**src/rtl/bus_pkg.sv**
```systemverilog
// Shared definitions for the CPU memory bus: DMA state encoding and decoded address constants.
package bus_pkg;

  typedef enum logic [1:0] {IDLE, START, XFER} dma_state_t;

  localparam logic [15:0] HRAM_BASE = 16'hFF80;
  localparam logic [15:0] HRAM_END  = 16'hFFFE;
  localparam logic [15:0] DMA_REG   = 16'hFF46;
  localparam logic [15:0] OAM_BASE  = 16'hFE00;

  // Sources in the echo region E0-FF fold back onto C0-DF.
  function automatic logic [7:0] src_eff(input logic [7:0] src);
    return (src >= 8'hE0) ? src - 8'h20 : src;
  endfunction

endpackage

```
**src/rtl/hram.sv**
```systemverilog
// 127x8 high RAM: registered write, combinational read, contents not reset.
module hram (
  input  logic       clk,
  input  logic       i_we,
  input  logic [6:0] i_addr,
  input  logic [7:0] i_wdata,
  output logic [7:0] o_rdata
);

  logic [7:0] r_mem [0:126];

  always_ff @(posedge clk) begin
    if (i_we) r_mem[i_addr] <= i_wdata;
  end

  assign o_rdata = r_mem[i_addr];

endmodule

```
**src/rtl/mem_bus_dma.sv**
```systemverilog
// CPU bus front end: internal HRAM, external memory forwarding and optional OAM DMA engine.
// OAM DMA (FF46 register, FSM, OAM write port) is built only when OAM_DMA_EN is defined.
module mem_bus_dma
  import bus_pkg::*;
#(
  parameter int DMA_LEN         = 160,
  parameter int DMA_START_DELAY = 1
) (
  input  logic        clk,
  input  logic        rst,
  input  logic        cpu_rd_en,
  input  logic        cpu_wr_en,
  input  logic [15:0] cpu_addr,
  input  logic [7:0]  cpu_wdata,
  output logic [7:0]  cpu_rdata,
  output logic        ext_rd_en,
  output logic        ext_wr_en,
  output logic [15:0] ext_addr,
  output logic [7:0]  ext_wdata,
  input  logic [7:0]  ext_rdata,
  output logic        oam_we,
  output logic [7:0]  oam_addr,
  output logic [7:0]  oam_wdata,
  output logic        dma_active
);

  logic        w_is_hram;
  logic        w_is_dma;
  logic        w_internal;
  logic        w_xfer;
  logic [7:0]  w_hram_rdata;
  logic [7:0]  w_dma_rdata;
  logic [15:0] w_xfer_addr;

  assign w_is_hram  = (cpu_addr >= HRAM_BASE) && (cpu_addr <= HRAM_END);
  assign w_internal = w_is_hram || w_is_dma;

  // HRAM base is 128-aligned, so the low 7 address bits index it directly.
  hram u_hram (
    .clk     (clk),
    .i_we    (cpu_wr_en && w_is_hram),
    .i_addr  (cpu_addr[6:0]),
    .i_wdata (cpu_wdata),
    .o_rdata (w_hram_rdata)
  );

`ifdef OAM_DMA_EN
  localparam logic [7:0] LAST_IDX   = 8'(DMA_LEN - 1);
  localparam logic [7:0] START_LAST = 8'(DMA_START_DELAY - 1);

  dma_state_t r_state;
  logic [7:0] r_idx;
  logic [7:0] r_cnt;
  logic [7:0] r_src;
  logic       w_dma_wr;

  assign w_is_dma = (cpu_addr == DMA_REG);
  assign w_dma_wr = cpu_wr_en && w_is_dma;

  // A register write restarts from any state, taking priority over the XFER exit.
  always_ff @(posedge clk) begin
    if (rst) begin
      r_state <= IDLE;
      r_idx   <= '0;
      r_cnt   <= '0;
      r_src   <= '0;
    end else if (w_dma_wr) begin
      r_state <= START;
      r_src   <= cpu_wdata;
      r_idx   <= '0;
      r_cnt   <= START_LAST;
    end else begin
      case (r_state)
        START: begin
          if (r_cnt == '0) r_state <= XFER;
          else             r_cnt   <= r_cnt - 8'd1;
        end
        XFER: begin
          if (r_idx == LAST_IDX) begin
            r_state <= IDLE;
            r_idx   <= '0;
          end else begin
            r_idx <= r_idx + 8'd1;
          end
        end
        default: ;
      endcase
    end
  end

  assign w_xfer      = (r_state == XFER) && !rst;
  assign w_dma_rdata = r_src;
  assign w_xfer_addr = {src_eff(r_src), r_idx};
  assign dma_active  = w_xfer;
  assign oam_we      = w_xfer;
  assign oam_addr    = r_idx;
  assign oam_wdata   = ext_rdata;
`else
  logic w_unused;

  assign w_unused    = (DMA_LEN + DMA_START_DELAY) != 0;
  assign w_is_dma    = 1'b0;
  assign w_xfer      = 1'b0;
  assign w_dma_rdata = 8'hFF;
  assign w_xfer_addr = '0;
  assign dma_active  = 1'b0;
  assign oam_we      = 1'b0;
  assign oam_addr    = '0;
  assign oam_wdata   = '0;
`endif

  always_comb begin
    ext_addr  = cpu_addr;
    ext_wdata = cpu_wdata;
    ext_rd_en = 1'b0;
    ext_wr_en = 1'b0;
    if (!rst) begin
      if (w_xfer) begin
        ext_addr  = w_xfer_addr;
        ext_rd_en = 1'b1;
      end else if (!w_internal) begin
        ext_rd_en = cpu_rd_en;
        ext_wr_en = cpu_wr_en;
      end
    end
  end

  // During XFER only HRAM stays visible to the CPU.
  always_comb begin
    cpu_rdata = 8'hFF;
    if (!rst && cpu_rd_en) begin
      if (w_is_hram)    cpu_rdata = w_hram_rdata;
      else if (!w_xfer) cpu_rdata = w_is_dma ? w_dma_rdata : ext_rdata;
    end
  end

endmodule

```
**config.mk**
```make
export PLATFORM = asap7
export DESIGN_NAME = mem_bus_dma
export DESIGN_NICKNAME = d
export VERILOG_FILES = /design/src/rtl/bus_pkg.sv /design/src/rtl/hram.sv /design/src/rtl/mem_bus_dma.sv
export SDC_FILE = /design/constraint.sdc
export NUM_CORES = 1
export LEC_CHECK = 0
export BUFFER_PORTS_ARGS = -buffer_cell BUFx2_ASAP7_75t_R
export CAP_MARGIN = 20
export CORE_MARGIN = 0.75
export CORE_UTILIZATION = 57
export CORNER = BC
export DETAILED_ROUTE_END_ITERATION = 8
export PLACE_DENSITY = 0.8
export SYNTH_ARGS = -nofsm -noshare
export SYNTH_HDL_FRONTEND = slang
export SYNTH_SLANG_ARGS = --single-unit
```
**constraint.sdc**
```tcl
# times in ps, capacitances in fF
create_clock -name clk -period 340 [get_ports clk]
set_input_delay 68 -clock clk [delete_from_list [all_inputs] [get_ports clk]]
set_output_delay 68 -clock clk [all_outputs]
set_load 1 [all_outputs]
```
======== Yosys cells after proc, flatten, opt, wreduce, memory -nomap -nowiden ========
Memories as Yosys holds them, arrays and structs flattened.
Cells that the tools add are included.
cells by class
  magnitude comparators ................... 2
  mux-type cells .......................... 8
  reductions and logical operators ........ 4
operator list
  operator              number
  $ge 16x16->1 const B  1
  $le 16x16->1 const B  1
  $mux 8                2
  $mux 1                6
  $logic_and 1x1->1     3
  $logic_not 1->1       1
storage, ports and cells
  bits in registers ....................... 0
  bits in writable memories ............... 1016
  bits of input ports ..................... 36
  output and inout bits ................... 52
  logic and storage cells ................. 15
  memories ................................ 1
memory list
  name          depth  width  rd ports  clocked after memory_dff  write ports  line        text
  u_hram.r_mem  127    8      1         0                         1            hram.sv:10  logic [7:0] r_mem [0:126];

======== Depth between registers and ports, before layout ========
Gate-level depths: netlist of run 1.
  depth after elaboration ................. 5
  depth in mapped cells ................... 12
  gate-level depth less buffers ........... 8

======== Hierarchy ========
From an unflattened synthesis of run 1, not the netlist that was laid out.
unflattened totals
  cells, all modules ...................... 5081
  area, all modules ....................... 676.993 µm²
by module, submodules not included
  module       instances  cells an instance  area an instance (µm²)  seq. area each (µm²)
  hram         1          4992               669.499                 296.266
  mem_bus_dma  1          89                 7.494                   0.000

======== Least setup slack after synthesis of run 1 ========
No wires, ideal clock.
  path type ............................... in2out
  from .................................... input port cpu_addr[1]
  to ...................................... output port cpu_rdata[7]
  arrival ................................. 261.7 ps
  required time ........................... 272.0 ps
  path slack .............................. 10.3 ps
  stages .................................. 10
  buffers on the path ..................... 3
  cell sequence ........................... BUFx6f -> BUFx12f -> AND2x4 -> BUFx3 -> AO32x1 -> OR4x1 -> AO22x1 -> OR4x1 -> OA211x2 -> OA22x2
between the ends
  word-level cells in the longest chain between the ends .. 4
  elaborated cells between the ends (all ways) .. 6
  classes of those cells .................. 2 x order compare; 2 x mux; 1 x reduce/logical; 1 x memory
ends and longest elaborated chain
  element                                              line                text
  start: declaration                                   mem_bus_dma.sv:13   input logic [15:0] cpu_addr,
  $ge 16x16->1 / $le 16x16->1 (equally long branches)  mem_bus_dma.sv:35   assign w_is_hram = (cpu_addr >= HRAM_BASE) && (cpu_addr <= HRAM_END);
  $logic_and 1x1->1                                    mem_bus_dma.sv:35
  $mux 8 (*)                                           mem_bus_dma.sv:132  if (w_is_hram) cpu_rdata = w_hram_rdata;
  $mux 8 (*)                                           mem_bus_dma.sv:131  if (!rst && cpu_rd_en) begin
  end: declaration                                     mem_bus_dma.sv:15   output logic [7:0] cpu_rdata,
Mark *: on every way between the ends. The rest lies on a longest branch, timed or not.

======== Worst setup path in the final report of run 1 ========
  from .................................... input port cpu_addr[0]
  to ...................................... output port cpu_rdata[1]
Same word-level chain as after synthesis.

==> results.cfg, run 1 <==
[status]
outcome = complete, but fails checks
violations = negative setup slack

[synth]
synth_warnings = 1
yosys.area.top_type = DFFHQNx1
ys_seq_elements = 1016
syn-mean-instance-area_sq_um = 0.1339
yosys-top-cells-area = DFFHQNx1 (43%), OA21x2 (13%), NAND2x1 (12%)
seq_area_frac_synth_pct = 42.62
netlist.area_leader.share_pct = 42.62
synth_area_sq_um = 695.1
synthFlopType = DFFHQNx1
synth_cell_type_count = 42
syn_inst = 5192
synth_most_common_cell = DFFHQNx1
synth-async-reset-ratio_pct = 0
yosys-top-cells-count = DFFHQNx1 (1,016), NAND2x1 (974), OA21x2 (860), AO21x1 (383), BUFx2 (332)

[critical_path]
cp-start-kind = input port
cp-end-kind = output port
worstPathMaxFanout = 11
worst_ep_required_time_ps = 272
worstPathArrival_ps = 323
critPathKind = in -> out

[die]
num_rows = 129
coreArea_sq_um = 1215
start_util_pct = 57.21
fp.dieH_microns = 36.42
dieArea_sq_um = 1326
fp.dieW_microns = 36.42
io_pins = 88

[route]
wirelength_m2_mm = 5.963
num_vias = 49427
vias_per_cell = 8.798
m4WireLength_mm = 2.653
routed.top_layer = M7
ant_nets = 0
drtPass1Iterations = 6
drc = 0
wl_per_cell_microns = 3.073
drt_iter0_markers = 1541
wl_mm = 17.26
dr_wl_m3_mm = 8.237

[cts]
clock-root-buffer = BUFx8
tritoncts.num_buffers = 51
cts_tree = built
hold_buffers = 0
clockBufferDepth = 3
ctsHtreeMaxLevel = 2
cts.sinks = 1016
insertion_delay_ps = 86
clk_pin_slew_ps = 17

[placed_design]
portBuffers = 69
gp_congestion = 0.6369
dp_hpwl_mm = 11.68
place_area_sq_um = 710.3

[pwr]
power.leakage_nw = 538.4
peakVddDrop_uv = 6140
powerDensity_nw_per_um2 = 11600

[cells_and_area]
max_flop_register = u_hram.r_mem
largest_reg_flops = 1016
layout-drive-gt1-share_pct = 37.09
top_regs = u_hram.r_mem x1016
area_growth_pct = 6.521
fill_cells = 5781
final-seq-area_sq_um = 296.3
finalCoreUtilization_pct = 60.94
multi_input_area_sq_um = 340.2
antenna_cells = 0
design_area_sq_um = 740.4
nNetsFinal = 5293

[sta]
finalSetupViolCount = 8
hold_viol = 0
tightest_slew_ps = 170.8
fmax_mhz = 2557
slew_headroom_pct = 46.64
fin_crit_sh_pct = 115.0
period_needed_ps = 391.1
rsz0062_at_grt = yes
clock_skew_ps = 0
final_max_slew_viol_count = 0
worst_slack_ps = -51.14

[global_route]
overflow = 0
grt_max_degree = 44
grt_pass1_wl_mm = 25.14
grt_usage_pct = 15.19
grt_pass1_vias = 42352

[worst_hold_path]
hold_path_class = in -> reg

[flow_run]
maxCapViolCount = 0
[cells in the final DEF, fill, tap and decap left out, types with 66 or more instances in the layout]
| master | count |
|---|---|
| OAI22x1 | 137 |
| AND3x1 | 198 |
| INVx1 | 314 |
| NAND2x1 | 968 |
| BUFx6f | 166 |
| NAND2x2 | 66 |
| BUFx3 | 264 |
| OR3x1 | 75 |
| OA211x2 | 203 |
| BUFx2 | 67 |
| DFFHQNx1 | 1016 |
| AND2x2 | 92 |
| AO21x1 | 382 |
| OA21x2 | 860 |
| AO221x1 | 123 |
[worst max-delay path: stages]
cell     delay, ps
BUFx12f         11
BUFx12f         19
NAND2x2         19
BUFx6f          21
BUFx6f          18
OAI22x1          9
AO221x1         25
AO22x1          20
AO221x1         24
OA211x2         28
OA31x2          21
BUFx3           15
[final timing paths]
path,start,endpoint,slack (ps),cells past startpoint
max,cpu_addr[0],cpu_rdata[1],-51,12
min,cpu_wdata[7],u_hram.r_mem[111][7]$_DFFE_PP_,11,2
max reg2reg,u_hram.r_mem[63][5]$_DFFE_PP_,u_hram.r_mem[63][5]$_DFFE_PP_,250,3
min reg2reg,u_hram.r_mem[6][1]$_DFFE_PP_,u_hram.r_mem[6][1]$_DFFE_PP_,45,2
[timing repair]
| action | CTS | global route |
|---|---|---|
| pin swaps | 16 | 11 |
| hold endpoints to repair | 0 | 0 |
| gates resized for setup | 56 | 18 |
| setup endpoints to repair | 9 | 9 |
| setup buffers | 15 | 17 |
| cloned | 10 | 1 |
[logic make-up (layout without fill, tap and decap cells)]
logic type             count (synthesis)  count (layout)  share of synthesized area, %
buffers and inverters                841             923                         8.617
flip-flops                          1016            1016                         42.62
other                                  1              18                      0.006293
AND/OR/NAND/NOR                     1495            1499                         19.62
AO/OA/AOI/OAI                       1839            1839                         29.14
[per-stage QoR]
stage / hold WS, ps / instances / power [mW] / setup WS (ps) / TNS [ps]
finish: 10.70 / 5618 / 8.590 / -51.14 / -364.3
global route: 6.516 / 5618 / 8.706 / -52.10 / -381.9
CTS: 5.317 / 5600 / 8.555 / -38.54 / -296.8
detailed placement: 44.05 / 5484 / 5.419 / -53.32 / -426.0
global placement: 44.17 / 5484 / 5.418 / -57.62 / -420.0
floorplan: 43.14 / 5209 / 5.231 / 10.32 / 0
[routing by layer]
layer | track usage (%) | vias up
M4 | 3.942 | 376
M1 | - | 17882
M6 | 0.009468 | 8
M7 | 0.03780 | -
M2 | 37.45 | 27073
M5 | 2.288 | 11
M3 | 30.37 | 4077
[final cells by class]
type                    instances  area share, %
flip-flops and latches       1016          40.01
repair buffers                515          7.873
inverters                     317          1.892
clock inverters                11         0.2048
clock buffers                  80          2.690
tie cells                      18         0.1063
multi-input cells            3338          45.95
well taps                     323          1.272
[where the power goes]
part           switching, mW  internal [mW]  leakage [nW]
Combinational          0.455          0.370           380
Sequential           0.00118           4.49           138
Clock                   1.62           1.65          20.4
Power figures use the tool's default switching activity.
==> run 2, diff against run 1 <==
--- a/config.mk
+++ b/config.mk
@@ -11,7 +11,9 @@
 export CORE_UTILIZATION = 57
 export CORNER = BC
 export DETAILED_ROUTE_END_ITERATION = 8
-export PLACE_DENSITY = 0.8
+export PLACE_DENSITY = 0.76
 export SYNTH_ARGS = -nofsm -noshare
 export SYNTH_HDL_FRONTEND = slang
+export SYNTH_HIERARCHICAL = 1
+export SYNTH_MINIMUM_KEEP_SIZE = 0
 export SYNTH_SLANG_ARGS = --single-unit
==> run 2 against run 1 <==
- the flow still finishes with violations (negative setup slack)
- register-to-register slack improved by 8 ps
- area after synthesis down 2.6%
- first-iteration DRC count decreased by 1.6%
- wire length is 5.7% higher
- final area fell by 0.64%
- largest cell class unchanged
==> results.cfg, run 2 <==
[status]
outcome = complete, but fails checks
violations = negative setup slack

[placed_design]
place_area_sq_um = 704.0
placedCellCount = 5391
portBuffers = 69
gp_congestion = 0.6554
dp_hpwl_mm = 12.45

[pwr]
power.leakage_nw = 497.8
powerDensity_nw_per_um2 = 12070
peakVddDrop_uv = 6615

[critical_path]
cp-end-kind = output port
critPathKind = in -> out
cp-start-kind = input port
worstPathMaxFanout = 5
worstPathArrival_ps = 351
worst_ep_required_time_ps = 272

[global_route]
overflow = 0
grt_usage_pct = 16.25
grt_pass1_wl_mm = 25.99
grt_pass1_vias = 41401
grt_max_degree = 50

[cts]
cts_tree = built
cts.sinks = 1016
ctsHtreeMaxLevel = 2
hold_buffers = 0
clock-root-buffer = BUFx8
insertion_delay_ps = 84
clockBufferDepth = 3
clk_pin_slew_ps = 15
tritoncts.num_buffers = 51

[route]
wirelength_m2_mm = 6.153
wl_mm = 18.25
wl_per_cell_microns = 3.304
vias_per_cell = 8.806
drtPass1Iterations = 5
ant_nets = 0
drt_iter0_markers = 1516
dr_wl_m3_mm = 8.719
m4WireLength_mm = 2.820
num_vias = 48625
drc = 0

[cells_and_area]
largest_reg_flops = 1016
layout-drive-gt1-share_pct = 26.13
nNetsFinal = 5199
max_flop_register = u_hram/r_mem
finalNonFillerCells = 5522
antenna_cells = 0
area_growth_pct = 8.668
layout_commonest_cell = DFFHQNx1
design_area_sq_um = 735.7
fill_cells = 5569
top_regs = u_hram/r_mem x1016
final_cell_mix = DFFHQNx1 (1,016), AO21x1 (862), NOR2x1 (790)

[synth]
synthAdderAreaFrac_pct = 0
yosys.area.top_type = DFFHQNx1
synth_warnings = 33
ys_seq_elements = 1016
synthXorXnorAreaFrac_pct = 0
syn-mean-instance-area_sq_um = 0.1332
synth_most_common_cell = DFFHQNx1
synth-async-reset-ratio_pct = 0
netlist.area_leader.share_pct = 43.76
seq_area_frac_synth_pct = 43.76
synth_compound_area_share_pct = 28.18
synth_area_sq_um = 677.0
synth-simple-area-share_pct = 19.26
syn_inst = 5081
synth_comb_area_leader = compound AO/OA/AOI/OAI gates
yosys-top-cells-count = DFFHQNx1 (1,016), AO21x1 (862), NOR2x1 (791), BUFx2 (433), NAND2x1 (291)
synthFlopType = DFFHQNx1
yosys-top-cells-area = DFFHQNx1 (44%), AO21x1 (11%), NOR2x1 (10%)
synth_cell_type_count = 44

[die]
coreArea_sq_um = 1181
io_pins = 88
dieArea_sq_um = 1293
fp.dieW_microns = 35.96
num_rows = 127
start_util_pct = 57.31
fp.dieH_microns = 35.96

[sta]
slew_headroom_pct = 43.93
tightest_slew_ps = 179.4
clock_skew_ps = 0
fin_crit_sh_pct = 123.3
period_needed_ps = 419.1
rsz0062_at_grt = yes
fmax_mhz = 2386
worst_slack_ps = -79.12
hold_viol = 0
finalSetupViolCount = 8
hold_ws_ps = 23.45
final_max_slew_viol_count = 0

[worst_hold_path]
hold_path_class = in -> reg

[flow_run]
maxCapViolCount = 0
## run 2: worst paths after layout
path                                        from                              to  slack [ps]  cells past startpoint
setup / recovery                     cpu_addr[0]                    cpu_rdata[2]         -79                     16
hold / removal                      cpu_wdata[4]   u_hram/r_mem[72][4]$_DFFE_PP_          23                      2
setup reg to reg   u_hram/r_mem[24][1]$_DFFE_PP_   u_hram/r_mem[24][1]$_DFFE_PP_         258                      2
hold reg to reg   u_hram/r_mem[101][6]$_DFFE_PP_  u_hram/r_mem[101][6]$_DFFE_PP_          45                      2
## run 2: timing repair
action	CTS	global route
pin swaps	26	18
setup endpoints to repair	8	8
resized for setup	71	12
setup buffers	25	5
gates cloned	7	0
## run 2: cell families after synthesis
family          after synthesis
compound gates             1727
other cells                   1
buf+inv                     870
simple gates               1467
flops                      1016
## run 2: area by class of cell
cell class | instances | area [sq um] | area share [%]
clock inverter | 13 | 2.406 | 0.3270
timing repair buffer | 616 | 71.49 | 9.717
multi-input combinational | 3195 | 321.9 | 43.75
sequential | 1016 | 296.3 | 40.27
tie | 18 | 0.7873 | 0.1070
tap | 318 | 9.273 | 1.260
clock buffer | 81 | 21.75 | 2.957
inverter | 265 | 11.82 | 1.607
## run 2: stage by stage
step                      util (%)  power [mW]  setup WS, ps  setup TNS (ps)
after global routing         62.27       8.997        -79.21          -611.6
after detailed placement     59.59       5.481        -89.87          -697.4
after CTS                    62.20       8.857        -67.46          -518.1
after floorplan                  -       5.262        -2.775          -14.21
final                        62.27       8.877        -79.12          -598.1
after global placement       59.59       5.480        -86.78          -688.3
## run 2: report_power, final
part / leakage (nW) / total [mW] / switching [mW] / internal, mW
clock network: 22.9 / 3.51 / 1.66 / 1.85
registers: 127 / 4.48 / 0.00224 / 4.48
logic: 348 / 0.885 / 0.489 / 0.395
total: 498 / 8.88 / 2.15 / 6.73
## run 2: critical path, stage by stage
cell     delay (ps)
BUFx12f          11
BUFx12f          15
NAND2x2          11
BUFx6f           17
BUFx12f          16
BUFx6f           13
OAI22x1           8
AND2x2           16
AO221x1          25
AO22x1           21
OR3x1            29
OA211x2          33
INVx1             7
AND4x2           26
AOI21x1           8
BUFx3            16
## run 2: per-layer routing
metal | part of all wire (%) | vias up | track usage [%]
M7 | 0 | - | 0
M6 | 0.37 | 0 | 0.2637
M5 | 2.7 | 36 | 3.115
M4 | 15 | 394 | 5.058
M3 | 48 | 4148 | 32.75
M2 | 34 | 26490 | 38.17
M1 | - | 17557 | -
==> run 3, diff against run 2 <==
--- a/config.mk
+++ b/config.mk
@@ -7,11 +7,12 @@
 export LEC_CHECK = 0
 export BUFFER_PORTS_ARGS = -buffer_cell BUFx2_ASAP7_75t_R
 export CAP_MARGIN = 20
-export CORE_MARGIN = 0.75
+export CORE_MARGIN = 1
 export CORE_UTILIZATION = 57
 export CORNER = BC
 export DETAILED_ROUTE_END_ITERATION = 8
 export PLACE_DENSITY = 0.76
+export SKIP_LAST_GASP = 1
 export SYNTH_ARGS = -nofsm -noshare
 export SYNTH_HDL_FRONTEND = slang
 export SYNTH_HIERARCHICAL = 1
==> run 3 against run 2 <==
- the flow still finishes with violations (negative setup slack)
- global-route usage is 0.11 points lower
- clock power hardly changed
- worst hold slack worse by 2.2 ps
- total power is 0.37% higher
- final cell count is 1.0% higher
- combinational power is 2% higher
- first-iteration DRC count is 1.2% higher
- non-clock buffer count is 56 higher
- maximum frequency is 1.2% higher
- critical path depth stayed put
- largest cell class unchanged
- largest power group unchanged
- highest routed layer is now M7
==> results.cfg, run 3 (same netlist as run 2, synthesis figures left out) <==
[status]
outcome = complete, but fails checks
violations = negative setup slack

[cts]
clk_pin_slew_ps = 14
ctsHtreeMaxLevel = 2
clockBufferDepth = 3
clock-root-buffer = BUFx8
insertion_delay_ps = 82
cts_tree = built
tritoncts.num_buffers = 51
cts.sinks = 1016

[cells_and_area]
layout_commonest_cell = DFFHQNx1
layout-drive-gt1-share_pct = 27.10
largest_reg_flops = 1016
antenna_cells = 0
area_growth_pct = 9.442
max_flop_register = u_hram/r_mem
finalCoreUtilization_pct = 62.82
nNetsFinal = 5254
design_area_sq_um = 740.9
fill_cells = 5716
final_cell_mix = DFFHQNx1 (1,016), AO21x1 (861), NOR2x1 (790)
top_regs = u_hram/r_mem x1016

[critical_path]
cp-start-kind = input port
cp-end-kind = output port
critPathKind = in -> out
worst_ep_required_time_ps = 272
crit_top_cell = BUFx6f
worstPathMaxFanout = 6
worstPathCellList = BUFx12f > BUFx12f > AND2x4 > BUFx6f > NAND2x2 > BUFx6f > BUFx6f > OAI22x1 > OR4x1 > AO221x1 > OA33x2 > AO21x1 > INVx1 > AND4x2 > AOI21x1 > BUFx3
worstPathArrival_ps = 346
critPathMaxStageDelay_ps = 33
cp_slowest_cell = OR4x1

[global_route]
grt_usage_pct = 16.14
grt_pass1_vias = 41941
grt_pass1_wl_mm = 26.17
grt_max_degree = 52
overflow = 0

[pwr]
peakVddDrop_uv = 5824
finalPower_mw = 8.910
powerDensity_nw_per_um2 = 12030
power.leakage_nw = 503.4

[route]
drc = 0
drt_iter0_markers = 1534
drtPass1Iterations = 5
wl_mm = 18.39
wl_per_cell_microns = 3.297
dr_wl_m3_mm = 8.596
wirelength_m2_mm = 6.133
vias_per_cell = 8.766
m4WireLength_mm = 2.993
ant_nets = 0
num_vias = 48889

[sta]
setup_tns_ps = -559.8
worst_slack_ps = -74.15
rsz0062_at_grt = yes
fin_crit_sh_pct = 121.8
finalSetupViolCount = 8
hold_viol = 0
clock_skew_ps = 0
period_needed_ps = 414.2
slew_headroom_pct = 36.88
fmax_mhz = 2415
final_max_slew_viol_count = 0
tightest_slew_ps = 202.0

[placed_design]
gp_congestion = 0.6727
portBuffers = 69
dp_slack_ps = -87.07
dp_hpwl_mm = 12.90
place_area_sq_um = 710.1

[worst_hold_path]
hold_path_class = in -> reg

[die]
fp.dieH_microns = 36.46
coreArea_sq_um = 1180
fp.dieW_microns = 36.46
io_pins = 88
num_rows = 127
dieArea_sq_um = 1330
start_util_pct = 57.40

[flow_run]
maxCapViolCount = 0
## run 3: layout make-up
cell class | count | area (sq um) | share of cell area, %
tap | 318 | 9.273 | 1.252
sequential | 1016 | 296.3 | 39.99
multi-input combinational | 3194 | 322.0 | 43.45
clock buffer | 80 | 21.88 | 2.954
clock inverter | 14 | 2.114 | 0.2853
tie | 18 | 0.7873 | 0.1063
inverter | 265 | 11.81 | 1.594
timing repair buffer | 672 | 76.82 | 10.37
## run 3: layer usage
| layer | vias to the layer above | track usage [%] | share of wire (%) |
|---|---|---|---|
| M6 | 6 | 0.1549 | 0.25 |
| M7 | - | 0.1718 | 0.12 |
| M5 | 29 | 3.441 | 3.2 |
| M4 | 397 | 5.892 | 16 |
| M3 | 4245 | 31.96 | 47 |
| M1 | 17666 | - | - |
| M2 | 26546 | 37.55 | 33 |
## run 3: what timing repair did
item                                    CTS  global route
pin swaps                                42            21
endpoints found under the setup margin    8             8
hold buffers                              0             0
setup buffers                            24             2
gates resized for setup                  76            10
gates cloned                              4             0
## run 3: worst max-delay path: cells and delay by family
kind	cells	cell delay, ps
buffers and inverters	7	99
AND/OR/NAND/NOR	4	89
AO/OA/AOI/OAI	5	79
## run 3: metrics by stage
| step | hold WS (ps) | cells |
|---|---|---|
| global placement | 44.17 | 5454 |
| finish | 21.27 | 5577 |
| CTS | 9.605 | 5576 |
| global route | 15.16 | 5577 |
| floorplan | 43.29 | 5098 |
| detailed placement | 44.15 | 5454 |
## run 3: path summary, 6_finish.rpt
kind,startpoint,to,slack [ps],depth (start not counted)
worst min-delay path,cpu_wdata[6],u_hram/r_mem[113][6]$_DFFE_PP_,21,2
worst max register to register,u_hram/r_mem[113][6]$_DFFE_PP_,u_hram/r_mem[113][6]$_DFFE_PP_,254,3
worst max-delay path,cpu_addr[2],cpu_rdata[4],-74,16
worst min register to register,u_hram/r_mem[0][6]$_DFFE_PP_,u_hram/r_mem[0][6]$_DFFE_PP_,45,2
## run 3: power breakdown
group	switching, mW	total [mW]	internal (mW)
Combinational	0.494	0.905	0.411
Sequential	0.00223	4.49	4.48
Clock	1.66	3.52	1.86
Total	2.16	8.91	6.75
